===== config.mk =====
export PLATFORM = ihp-sg13g2
export DESIGN_NAME = can_tx_scheduler
export DESIGN_NICKNAME = d
export VERILOG_FILES = /design/src/rtl/can_tx_scheduler.sv
export SDC_FILE = /design/constraint.sdc
export NUM_CORES = 1
export LEC_CHECK = 0
export BUFFER_PORTS_ARGS = -buffer_cell sg13g2_buf_2
export CORE_MARGIN = 35
export CORE_UTILIZATION = 63
export DETAILED_ROUTE_END_ITERATION = 12
export PLACE_DENSITY = 0.9
export SYNTH_ARGS = -nofsm -noshare
export SYNTH_HDL_FRONTEND = slang
export SYNTH_SLANG_ARGS = --single-unit

===== constraint.sdc =====
create_clock -name clock -period 9.4 [get_ports clock]
set_input_delay 0.94 -clock clock [delete_from_list [all_inputs] [get_ports clock]]
set_output_delay 0.94 -clock clock [all_outputs]
set_load 0.02 [all_outputs]

===== src/rtl/can_tx_scheduler.sv =====
// CAN transmit scheduler: picks the lowest-id pending mailbox when the bus is
// idle, starts the framer and retires, retries or re-queues on its outcome.
module can_tx_scheduler #(
    parameter int NUM_MBOX  = 4,
    parameter int ID_WIDTH  = 11,
    parameter int MAX_RETRY = 15
) (
    input  logic                         clock,
    input  logic                         reset,
    input  logic [NUM_MBOX-1:0]          req_valid,
    input  logic [NUM_MBOX*ID_WIDTH-1:0] req_id,
    input  logic [NUM_MBOX-1:0]          abort,
    input  logic                         bus_idle,
    input  logic                         tx_done,
    input  logic                         tx_arb_lost,
    input  logic                         tx_error,
    output logic                         tx_start,
    output logic [1:0]                   tx_sel,
    output logic [ID_WIDTH-1:0]          tx_id,
    output logic [NUM_MBOX-1:0]          pending,
    output logic [NUM_MBOX-1:0]          done,
    output logic [NUM_MBOX-1:0]          failed,
    output logic                         busy
);

    localparam int RW = 4;

    typedef enum logic [1:0] {
        IDLE,
        WAIT_BUS,
        ACTIVE
    } state_t;

    state_t                state_q, state_d;
    logic                  tx_start_q, tx_start_d;
    logic [1:0]            tx_sel_q, tx_sel_d;
    logic [ID_WIDTH-1:0]   tx_id_q, tx_id_d;
    logic [NUM_MBOX-1:0]   pending_q, pending_d;
    logic [NUM_MBOX-1:0]   done_q, done_d;
    logic [NUM_MBOX-1:0]   failed_q, failed_d;
    logic [ID_WIDTH-1:0]   id_q [NUM_MBOX];
    logic [ID_WIDTH-1:0]   id_d [NUM_MBOX];
    logic [RW-1:0]         retry_q [NUM_MBOX];
    logic [RW-1:0]         retry_d [NUM_MBOX];
    logic                  abort_latch_q, abort_latch_d;

    logic                  sel_found;
    logic [1:0]            sel_idx;
    logic [ID_WIDTH-1:0]   sel_id;
    logic                  abort_now;

    // Strict less-than keeps ties on the lower index.
    always_comb begin
        sel_found = 1'b0;
        sel_idx   = '0;
        sel_id    = '0;
        for (int i = 0; i < NUM_MBOX; i++) begin
            if (pending_q[i] && (!sel_found || id_q[i] < sel_id)) begin
                sel_found = 1'b1;
                sel_idx   = 2'(i);
                sel_id    = id_q[i];
            end
        end
    end

    always_comb begin
        state_d       = state_q;
        tx_start_d    = 1'b0;
        tx_sel_d      = tx_sel_q;
        tx_id_d       = tx_id_q;
        pending_d     = pending_q;
        done_d        = '0;
        failed_d      = '0;
        id_d          = id_q;
        retry_d       = retry_q;
        abort_latch_d = abort_latch_q;
        abort_now     = abort_latch_q | abort[tx_sel_q];

        for (int i = 0; i < NUM_MBOX; i++) begin
            if (abort[i]) begin
                if (state_q == ACTIVE && tx_sel_q == 2'(i)) begin
                    abort_latch_d = 1'b1;
                end else begin
                    pending_d[i] = 1'b0;
                end
            end else if (req_valid[i] && !pending_q[i]) begin
                pending_d[i] = 1'b1;
                id_d[i]      = req_id[i*ID_WIDTH +: ID_WIDTH];
                retry_d[i]   = '0;
            end
        end

        unique case (state_q)
            IDLE: begin
                if (|pending_q) state_d = WAIT_BUS;
            end
            WAIT_BUS: begin
                if (pending_q == '0) begin
                    state_d = IDLE;
                end else if (bus_idle && !abort[sel_idx]) begin
                    tx_start_d = 1'b1;
                    tx_sel_d   = sel_idx;
                    tx_id_d    = sel_id;
                    state_d    = ACTIVE;
                end
            end
            ACTIVE: begin
                if (tx_done) begin
                    pending_d[tx_sel_q] = 1'b0;
                    done_d[tx_sel_q]    = 1'b1;
                    retry_d[tx_sel_q]   = '0;
                    abort_latch_d       = 1'b0;
                    state_d             = WAIT_BUS;
                end else if (tx_error) begin
                    abort_latch_d = 1'b0;
                    state_d       = WAIT_BUS;
                    if (abort_now || retry_q[tx_sel_q] == RW'(MAX_RETRY)) begin
                        pending_d[tx_sel_q] = 1'b0;
                        failed_d[tx_sel_q]  = 1'b1;
                        retry_d[tx_sel_q]   = '0;
                    end else begin
                        retry_d[tx_sel_q] = retry_q[tx_sel_q] + RW'(1);
                    end
                end else if (tx_arb_lost) begin
                    abort_latch_d = 1'b0;
                    state_d       = WAIT_BUS;
                    if (abort_now) begin
                        pending_d[tx_sel_q] = 1'b0;
                        failed_d[tx_sel_q]  = 1'b1;
                    end
                end
            end
            default: state_d = IDLE;
        endcase
    end

    always_ff @(posedge clock) begin
        if (reset) begin
            state_q       <= IDLE;
            tx_start_q    <= 1'b0;
            tx_sel_q      <= '0;
            tx_id_q       <= '0;
            pending_q     <= '0;
            done_q        <= '0;
            failed_q      <= '0;
            id_q          <= '{default: '0};
            retry_q       <= '{default: '0};
            abort_latch_q <= 1'b0;
        end else begin
            state_q       <= state_d;
            tx_start_q    <= tx_start_d;
            tx_sel_q      <= tx_sel_d;
            tx_id_q       <= tx_id_d;
            pending_q     <= pending_d;
            done_q        <= done_d;
            failed_q      <= failed_d;
            id_q          <= id_d;
            retry_q       <= retry_d;
            abort_latch_q <= abort_latch_d;
        end
    end

    assign tx_start = tx_start_q;
    assign tx_sel   = tx_sel_q;
    assign tx_id    = tx_id_q;
    assign pending  = pending_q;
    assign done     = done_q;
    assign failed   = failed_q;
    assign busy     = (state_q == ACTIVE);

endmodule

==> impl_metrics.toml, run 1 <==
[run_status]
run_status = "complete, but fails checks"
failed_checks = "max-fanout violations"

[synth]
dominant_synthesized_flop_cell = "dfrbpq_1"
synthesis.instances = 702
synth-compound-area-share = 0.190
synth_top_area_cell = "dfrbpq_1"
postSynthAreaPerCell_um2 = 14.3
synthesis.yosys.warnings = 1
synth_simple_gate_area_frac = 0.237
combinational_family_with_the_most_area_after_synthesis = "simple AND/OR/NAND/NOR gates"
yosysSeqAreaShare = 0.435
count_of_state_elements_after_synthesis = 89
post-synth-top-count-cell = "nand2_1"
post-synth-top-area-fraction = 0.435
post_synth_num_cell_types = 34
ys_top_cells_by_area = "dfrbpq_1 43%, nand2_1 10%, a21oi_1 6.4%"
synth_cell_count_leaders = "144 x nand2_1, 89 x dfrbpq_1, 71 x a21oi_1"
muxShareOfSynthArea = 0.0588
mappedNetlistArea_um2 = 10000
post_synth_xor_area_fraction = 0.00579

[clock_tree]
cts_stage_hold_buffer_count = 0
tritoncts_clock_tree = "done"
cts.repair_timing.setup_buffer_count = 0
numCtsBuffers = 17
postCtsResizedCells = 0
clk_pin_slew_worst_paths_ns = 0.04
ctsLongestPathBuffers = 2
cts-root-buf = "buf_4"
clock_tree.htree_level_count = 4
clock-sinks = 89
clkLatencyLatePin_ns = 0.34

[layout]
final_nets = 943
antenna_diode_count = 0
multi_input_area_um2 = 4920
share_of_post_route_cells_with_drive_strength_above_1 = 0.117
num-fill-cells = 676
seq_area_um2 = 4360
areaGrowthSynthToFinish_pct = 16.4

[worst_setup_path]
critPathTopFamily = "compound AO/OA/AOI/OAI gates"
worstRegToRegCells = 23
critical_path_arrival_ns = 4.52
worst_setup_path_end_kind = "flop"
critPathRequiredTime_ns = 9.59
critical-path-slowest-cell = "a221oi_1"
crit_path_max_incr_delay_ns = 0.38
capture_instance_of_the_worst_register_to_register_path = "tx_id[0]"
ordered_cell_list_for_the_critical_path = "buf_1 > nand2_2 > a22oi_1 > o21ai_1 > o21ai_1 > a21o_1 > buf_1 > mux2_1 > a22oi_1 > o21ai_1 > a221oi_1 > buf_1 > buf_1 > mux2_1 > a221oi_1 > or3_1 > a21oi_1 > o21ai_1 > buf_1 > buf_1 > buf_1 > o21ai_1 > a221oi_1"
timing_worst_setup_path_type = "flop to flop"
crit_path_frequent_cell = "buf_1"
crit-reg2reg-launch = "pending[0]"
path_buf_inv = 7
crit_fanout = 8
startpoint_type = "flop"
regToRegSetupSlack_ns = 5.08

[worst_hold_path]
timing.hold.worst_path_depth = 2
timing.hold.worst_endpoint = "abort_latch_q"
hold_class = "flop to flop"
worst_hold_startpoint = "abort_latch_q"

[timing]
timing.setup.tns_ns = 0
drv_fanout = 1
relSlewSlack = 0.833
hold_viol_final = 0
maxClockFrequency_ghz = 0.231
worst_clock_skew_ns = 0.00696
rsz_0062_raised_after_global_routing = "false"
post-route-period-util = 0.460
period_minus_slack_ns = 4.32
worstMarginPinSlew_ns = 0.419
finalHoldWorstSlack_ns = 0.290
slew_violations = 0
finalSetupViolCount = 0

[floorplan]
core_um2 = 15200
fp.dieH_um = 196
placement_rows = 32
die-area_um2 = 38500
die_width_um = 196
boundaryPins = 85
initial_core_util = 0.659
nWellTaps = 0

[routing]
detailedRoute.firstPassIterationCount = 5
drt.antenna.violating_nets = 0
drt_first_iter_violations = 445
avgRoutedWirePerCell_um = 26.2
detail_route.drc_violations = 0
detailroute.via_count = 5650
post_route_wl_mm = 23.3
post_detailed_route_via_to_cell_ratio = 6.35

[global_route]
total_gr_overflow = 0
grt_pass1_vias = 5318
grt_max_degree = 17
grt_antenna_before_repair = 0
globalRouteTotalUtil = 0.0795
first_pass_grt_wire_length_mm = 35.8

[placement]
place_hpwl_mm = 19.0
portBuffers = 84
place.gp.congestion = 0.552

[pwr]
vdd_ir_drop_max_v = 0.00125
static_leakage_nw = 280
powerDensity_nw_per_um2 = 71.0

[run]
max_cap_violation_count = 0
## metrics by stage
stage / setup WS (ns) / cells / util / power (mW) / cell area [um2]
after detailed placement: 5.18 / 866 / 0.739 / 0.602 / 11200
after global placement: 5.44 / 866 / 0.739 / 0.599 / 11200
after global routing: 4.74 / 890 / 0.767 / 0.852 / 11700
after CTS: 5.15 / 890 / 0.767 / 0.830 / 11700
final: 5.08 / 890 / 0.767 / 0.829 / 11700
after floorplan: 6.32 / 790 / - / 0.580 / 10700
## report_power, final
group	total, mW	switching [mW]	internal [mW]
Combinational	0.0660	0.0400	0.0258
Clock	0.230	0.0992	0.131
Sequential	0.533	0.00824	0.524
Total	0.829	0.147	0.681
## state kept, by name, indices dropped and copies added (netlist names)
| signal | count |
|---|---|
| tx_sel | 2 |
| tx_id | 11 |
| id_q | 44 |
| failed | 4 |
| done | 4 |
| state_q | 2 |
| retry_q | 16 |
| pending | 4 |
| abort_latch_q | 1 |
| tx_start | 1 |
## cell type report
| type | instances | area share |
|---|---|---|
| clock buffers | 17 | 0.0336 |
| clock inverters | 7 | 0.00326 |
| inverters | 49 | 0.0230 |
| multi-input cells | 516 | 0.422 |
| flip-flops and latches | 89 | 0.373 |
| tie cells | 89 | 0.0553 |
| repair buffers | 123 | 0.0895 |
## kinds of logic (layout without fill, tap and decap cells)
group | Yosys count | after routing
other | 1 | 89
buffers and inverters | 96 | 196
AND/OR/NAND/NOR | 300 | 300
multiplexers | 28 | 28
XOR/XNOR | 4 | 4
flip-flops | 89 | 89
AO/OA/AOI/OAI | 184 | 184
## layout by cell type, fill, tap and decap left out, drive strengths merged, types with 25 or more instances in the layout
cell type    n
a21oi       71
a221oi      25
a22oi       28
buf        140
dfrbpq      89
inv         56
nand2      145
nand2b      25
nor2        69
o21ai       47
tiehi       89
## worst reg2reg max path, stage delays in order (launching register included)
cell and delay [ns]:
dfrbpq_1 0.25, buf_1 0.21, nand2_2 0.10, a22oi_1 0.11, o21ai_1 0.07, o21ai_1 0.23
a21o_1 0.25, buf_1 0.20, mux2_1 0.24, a22oi_1 0.10, o21ai_1 0.06, a221oi_1 0.38
buf_1 0.23, buf_1 0.20, mux2_1 0.21, a221oi_1 0.15, or3_1 0.12, a21oi_1 0.06
o21ai_1 0.18, buf_1 0.21, buf_1 0.20, buf_1 0.20, o21ai_1 0.10, a221oi_1 0.10
## metal layers
| layer | vias up | wire [um] | track usage |
|---|---|---|---|
| Metal1 | 2738 | - | - |
| Metal2 | 2567 | 11600 | 0.204 |
| Metal3 | 342 | 9880 | 0.120 |
| Metal4 | 3 | 1830 | 0.00245 |
| Metal5 | - | 16 | 0 |
## worst max path at each step
stage / startpoint / to / slack, ns / cells after the start
final: pending[0] / tx_id[0] / 5.08 / 23
after global placement: pending[0] / tx_id[6] / 5.44 / 23
after detailed placement: pending[0] / tx_id[1] / 5.18 / 23
after CTS: pending[0] / tx_id[1] / 5.15 / 23
after floorplan: pending[0] / tx_id[2] / 6.32 / 25
after global routing: pending[0] / tx_id[5] / 4.74 / 23
Power figures use the tool's default switching activity.
==> run 2: changes to the inputs <==
ABC_AREA = 1   (was default)
CORE_UTILIZATION = 58   (was 63)
PLACE_DENSITY = 0.84   (was 0.9)
clock period = 4.15 ns   (was 9.4 ns; I/O delays follow)
==> run 2 against run 1 <==
  * The flow still finishes with violations (max-fanout violations)
  * First-iteration DRC count down 19%
  * Power increased by 130%
  * Hold slack got worse by 0.068 ns
  * Clock power rose by 130%
  * Non-clock buffer count grew 15
  * Final area fell by 0.19%
  * Flip-flop and latch count unchanged
  * Largest cell class unchanged
  * Largest power group unchanged
  * Highest routed layer unchanged
==> impl_metrics.toml, run 2 <==
[synth]
mappedNetlistArea_um2 = 9860
dominant_synthesized_flop_cell = "dfrbpq_1"
ys_top_cells_by_area = "dfrbpq_1 44%, a21oi_1 7.8%, nand2_1 7.2%"
synthesis.instances = 720
post-synth-top-area-fraction = 0.442
count_of_state_elements_after_synthesis = 89
synthesis.yosys.warnings = 1
post_synth_num_cell_types = 30
synth_top_area_cell = "dfrbpq_1"
yosysSeqAreaShare = 0.442
postSynthAreaPerCell_um2 = 13.7
post-synth-top-count-cell = "nand2_1"
synth_cell_count_leaders = "98 x nand2_1, 89 x dfrbpq_1, 89 x inv_1"

[timing]
relSlewSlack = 0.820
post-route-period-util = 0.930
maxClockFrequency_ghz = 0.259
worstMarginPinSlew_ns = 0.452
slew_violations = 0
hold_viol_final = 0
drv_fanout = 1
worst_clock_skew_ns = 0.00431
finalHoldWorstSlack_ns = 0.222
period_minus_slack_ns = 3.86
setup_slack_ns = 0.293
finalSetupViolCount = 0

[run_status]
failed_checks = "max-fanout violations"
run_status = "complete, but fails checks"

[layout]
share_of_post_route_cells_with_drive_strength_above_1 = 0.180
largest_reg_by_ff_count = "id_q"
areaGrowthSynthToFinish_pct = 18.2
mostFrequentLayoutCell = "nand2_1"
largest_register_ff_count = 44
num-fill-cells = 801
utilization = 0.718
commonest_non_fill_non_tap_cells_in_the_layout = "98 x nand2_1, 96 x inv_1, 89 x tiehi, 89 x buf_2, 88 x dfrbpq_1"
antenna_diode_count = 0
final_nets = 986
final_cell_count_no_fill = 933

[placement]
dp_worst_setup_slack_ns = 0.0847
portBuffers = 84
place_hpwl_mm = 18.5
place.gp.congestion = 0.507
placedCellCount = 896

[clock_tree]
clock-sinks = 89
cts_stage_hold_buffer_count = 0
clock_tree.htree_level_count = 4
ctsLongestPathBuffers = 2
clkLatencyLatePin_ns = 0.34
clk_pin_slew_worst_paths_ns = 0.04
tritoncts_clock_tree = "done"
cts-root-buf = "buf_4"
numCtsBuffers = 17

[worst_setup_path]
timing_worst_setup_path_type = "flop to flop"
critical_path_arrival_ns = 4.08
path_buf_inv = 5
worst_setup_path_end_kind = "flop"
critical-path-slowest-cell = "dfrbpq_2"
crit_path_max_incr_delay_ns = 0.24
crit_path_frequent_cell = "nand2_2"
critPathTopFamily = "simple AND/OR/NAND/NOR gates"
regToRegSetupSlack_ns = 0.29
startpoint_type = "flop"
worstRegToRegCells = 52
crit_cells = 52
crit_fanout = 7
critPathRequiredTime_ns = 4.37

[floorplan]
core_um2 = 16200
nWellTaps = 0
die_width_um = 200
die-area_um2 = 40100
boundaryPins = 85
placement_rows = 33
initial_core_util = 0.608
fp.dieH_um = 200

[pwr]
vdd_ir_drop_max_v = 0.00463
seq_power_share = 0.632
cellInternalPower_mw = 1.56
pwr-share-comb = 0.096
p_sw_frac = 0.189
report.power.total_mw = 1.93
total_switching_power_mw = 0.363
static_leakage_nw = 344
powerDensity_nw_per_um2 = 165
power_frac_clock = 0.272

[routing]
detailedRoute.firstPassIterationCount = 5
detailroute.via_count = 5425
drt_first_iter_violations = 361
avgRoutedWirePerCell_um = 24.3
metal3RoutedLength_mm = 9.02
drt.antenna.violating_nets = 0
post_detailed_route_via_to_cell_ratio = 5.81
routed-wl-metal4_mm = 1.46
detail_route.wirelength.metal2_mm = 12.2
post_route_wl_mm = 22.7
detail_route.drc_violations = 0

[global_route]
first_pass_grt_wire_length_mm = 34.4
total_gr_overflow = 0
grt_antenna_before_repair = 0
grt_max_degree = 17
globalRouteTotalUtil = 0.0748
grt_pass1_vias = 5220

[run]
max_cap_violation_count = 0

[worst_hold_path]
hold_class = "primary input to flop"
timing.hold.worst_path_depth = 2
-- run 2: timing repair --
| item | in CTS | in global routing |
|---|---|---|
| setup endpoints to repair | 0 | 16 |
| hold endpoints to repair | 0 | 0 |
| setup buffers | 0 | 13 |
| gates resized for setup | 0 | 14 |
-- run 2: kinds of logic after synthesis --
family                 after synthesis  share of synthesized area
and+or+nand+nor                    312                      0.277
AOI/OAI and AO/OA                  192                      0.183
buffers and inverters              126                     0.0966
DFF                                 89                      0.442
other                                1                   0.000736
-- run 2: final cells by class --
class,count,area (um2),area share
clock buffers,17,392,0.0336
multi-input cells,504,4540,0.389
repair buffers,138,1190,0.102
tie cells,89,646,0.0554
clock inverters,7,38.1,0.00327
inverters,89,484,0.0416
flip-flops and latches,89,4360,0.374
-- run 2: path summary, 6_finish.rpt --
path              start         end
min reg2reg  retry_q[9]  retry_q[9]
max reg2reg  pending[0]   tx_sel[1]
max          pending[0]   tx_sel[1]
min               reset  pending[3]
-- run 2: power groups by stage --
stage / clock network (mW) / logic [mW] / registers, mW
after floorplan: 0 / 0.126 / 1.22
after global placement: 0 / 0.169 / 1.23
after detailed placement: 0 / 0.176 / 1.23
after CTS: 0.534 / 0.178 / 1.22
after global routing: 0.564 / 0.206 / 1.22
final: 0.524 / 0.185 / 1.22
-- run 2: per-layer routing --
metal   up-vias  global-route usage  share of wire
Metal5        -                   0       0.000044
Metal4        2             0.00198          0.064
Metal3      273               0.108           0.40
Metal2     2374               0.199           0.54
Metal1     2776                   -              -
-- run 2: stage by stage --
step                setup TNS, ns  area, um2
finish                          0      11700
global route               -0.105      11700
CTS                             0      11500
detailed placement              0      11100
global placement                0      11100
floorplan                       0      10500
==> run 3: changes to the inputs <==
CELL_PAD_IN_SITES_DETAIL_PLACEMENT = 0   (was default)
CELL_PAD_IN_SITES_GLOBAL_PLACEMENT = 1   (was default)
CORE_UTILIZATION = 45   (was 58)
SLEW_MARGIN = 20   (was default)
==> run 3 against run 2 <==
  * The flow still finishes with violations (max-fanout violations)
  * Clock skew rose by 0.0047 ns
  * Largest cell class unchanged
  * Critical path depth did not move
  * Global-route usage fell by 1.1 points
  * Final area rose by 2.4%
  * Core utilization fell by 16 points
  * Clock power rose by 64%
  * Final cell count fell by 1.1%
  * Count of clock-buffer cells in the layout did not move
  * Hold slack improved by 0.056 ns
  * Die area rose by 18%
  * Power rose by 17%
  * First-iteration DRC count fell by 19%
==> impl_metrics.toml, run 3 (synthesis results as in run 2) <==
[worst_setup_path]
critical-path-slowest-cell = "dfrbpq_2"
startpoint_type = "flop"
critical_path_arrival_ns = 3.96
crit_path_max_incr_delay_ns = 0.23
critPathRequiredTime_ns = 4.34
worst_setup_path_end_kind = "flop"
crit_path_frequent_cell = "nand2_2"
regToRegSetupSlack_ns = 0.38
crit_fanout = 8
timing_worst_setup_path_type = "flop to flop"

[routing]
post_route_wl_mm = 22.8
post_detailed_route_via_to_cell_ratio = 5.58
metal3RoutedLength_mm = 9.58
detailedRoute.firstPassIterationCount = 5
drt.antenna.violating_nets = 0
drt_first_iter_violations = 293
avgRoutedWirePerCell_um = 24.8
detail_route.wirelength.metal2_mm = 12.5
detail_route.drc_violations = 0
detailroute.via_count = 5147
routed-wl-metal4_um = 766

[floorplan]
core_um2 = 21200
boundaryPins = 85
nWellTaps = 0
fp.dieH_um = 218
die-area_um2 = 47500
placement_rows = 38
initial_core_util = 0.464
die_width_um = 218

[layout]
num-fill-cells = 1270
final_nets = 976
fin_area_um2 = 11900
utilization = 0.562
share_of_post_route_cells_with_drive_strength_above_1 = 0.181
final_cell_count_no_fill = 923
commonest_non_fill_non_tap_cells_in_the_layout = "98 x nand2_1, 96 x inv_1, 89 x tiehi, 89 x buf_2, 88 x dfrbpq_1"
mostFrequentLayoutCell = "nand2_1"
largest_reg_by_ff_count = "id_q"
antenna_diode_count = 0
areaGrowthSynthToFinish_pct = 21.0
largest_register_ff_count = 44

[pwr]
vdd_ir_drop_max_v = 0.00269
powerDensity_nw_per_um2 = 189
static_leakage_nw = 629

[placement]
place_hpwl_mm = 18.9
dpl_cell_area_um2 = 11100
portBuffers = 84
placedCellCount = 896
place.gp.congestion = 0.510

[global_route]
grt_antenna_before_repair = 0
total_gr_overflow = 0
first_pass_grt_wire_length_mm = 35.0
grt_max_degree = 17
globalRouteTotalUtil = 0.0640
grt_pass1_vias = 5207

[clock_tree]
clkLatencyLatePin_ns = 0.30
ctsLongestPathBuffers = 2
numCtsBuffers = 17
tritoncts_clock_tree = "done"
cts-root-buf = "buf_8"
clock-sinks = 89
clk_pin_slew_worst_paths_ns = 0.03
clock_tree.htree_level_count = 4
cts_stage_hold_buffer_count = 0

[timing]
period_minus_slack_ns = 3.77
worstMarginPinSlew_ns = 0.441
post-route-period-util = 0.909
slew_violations = 0
relSlewSlack = 0.824
worst_clock_skew_ns = 0.00901
finalHoldWorstSlack_ns = 0.278
drv_fanout = 1
timing.setup.tns_ns = 0
maxClockFrequency_ghz = 0.265
finalSetupViolCount = 0
hold_viol_final = 0

[run_status]
run_status = "complete, but fails checks"
failed_checks = "max-fanout violations"

[worst_hold_path]
hold_class = "primary input to flop"

[run]
max_cap_violation_count = 0
## run 3: cell types whose count changed in the layout (fill, tap and decap cells not counted)
cell / delta
buf_16: +16
buf_8: -15
buf_1: -9
buf_4: -2
## run 3: per-stage QoR
step	setup slack, ns	total power [mW]
after global placement	0.397	1.40
after global routing	-0.0118	2.33
final	0.379	2.26
after floorplan	0.868	1.35
after detailed placement	0.186	1.41
after CTS	0.169	2.27
## run 3: power breakdown
part	total [mW]	internal [mW]	switching, mW
sequential	1.22	1.20	0.0169
combinational	0.181	0.0650	0.116
clock	0.857	0.582	0.275
## run 3: final cells by class
cell class / count / area (um2) / area share
Multi-Input combinational cell: 504 / 4540 / 0.380
Clock inverter: 7 / 38.1 / 0.00319
Inverter: 89 / 484 / 0.0406
Tie cell: 89 / 646 / 0.0541
Timing Repair Buffer: 128 / 1110 / 0.0932
Clock buffer: 17 / 749 / 0.0628
Sequential cell: 89 / 4360 / 0.366
## run 3: per-layer routing
metal / GRT usage / share of wire / vias to the layer above
Metal1: - / - / 2747
Metal2: 0.162 / 0.55 / 2268
Metal3: 0.0989 / 0.42 / 129
Metal4: 0.00117 / 0.034 / 3
Metal5: 0 / 0.00026 / -
## run 3: final timing paths
kind                                  from    endpoint  cells after the start
worst max-delay path            pending[0]    tx_id[8]                     52
worst min-delay path            req_id[36]     id_q[3]                      3
worst max register to register  pending[0]    tx_id[8]                     52
worst min register to register  retry_q[5]  retry_q[5]                      2
## run 3: timing repair
action | CTS | global route
setup buffers | 0 | 3
setup endpoints to repair | 0 | 15
gates resized for setup | 0 | 10
## run 3: worst max-delay path, delay by kind of cell (launching register included)
kind	cells	cell delay (ns)
flops	1	0.23
buf+inv	4	0.54
compound gates	3	0.32
simple gates	45	2.56
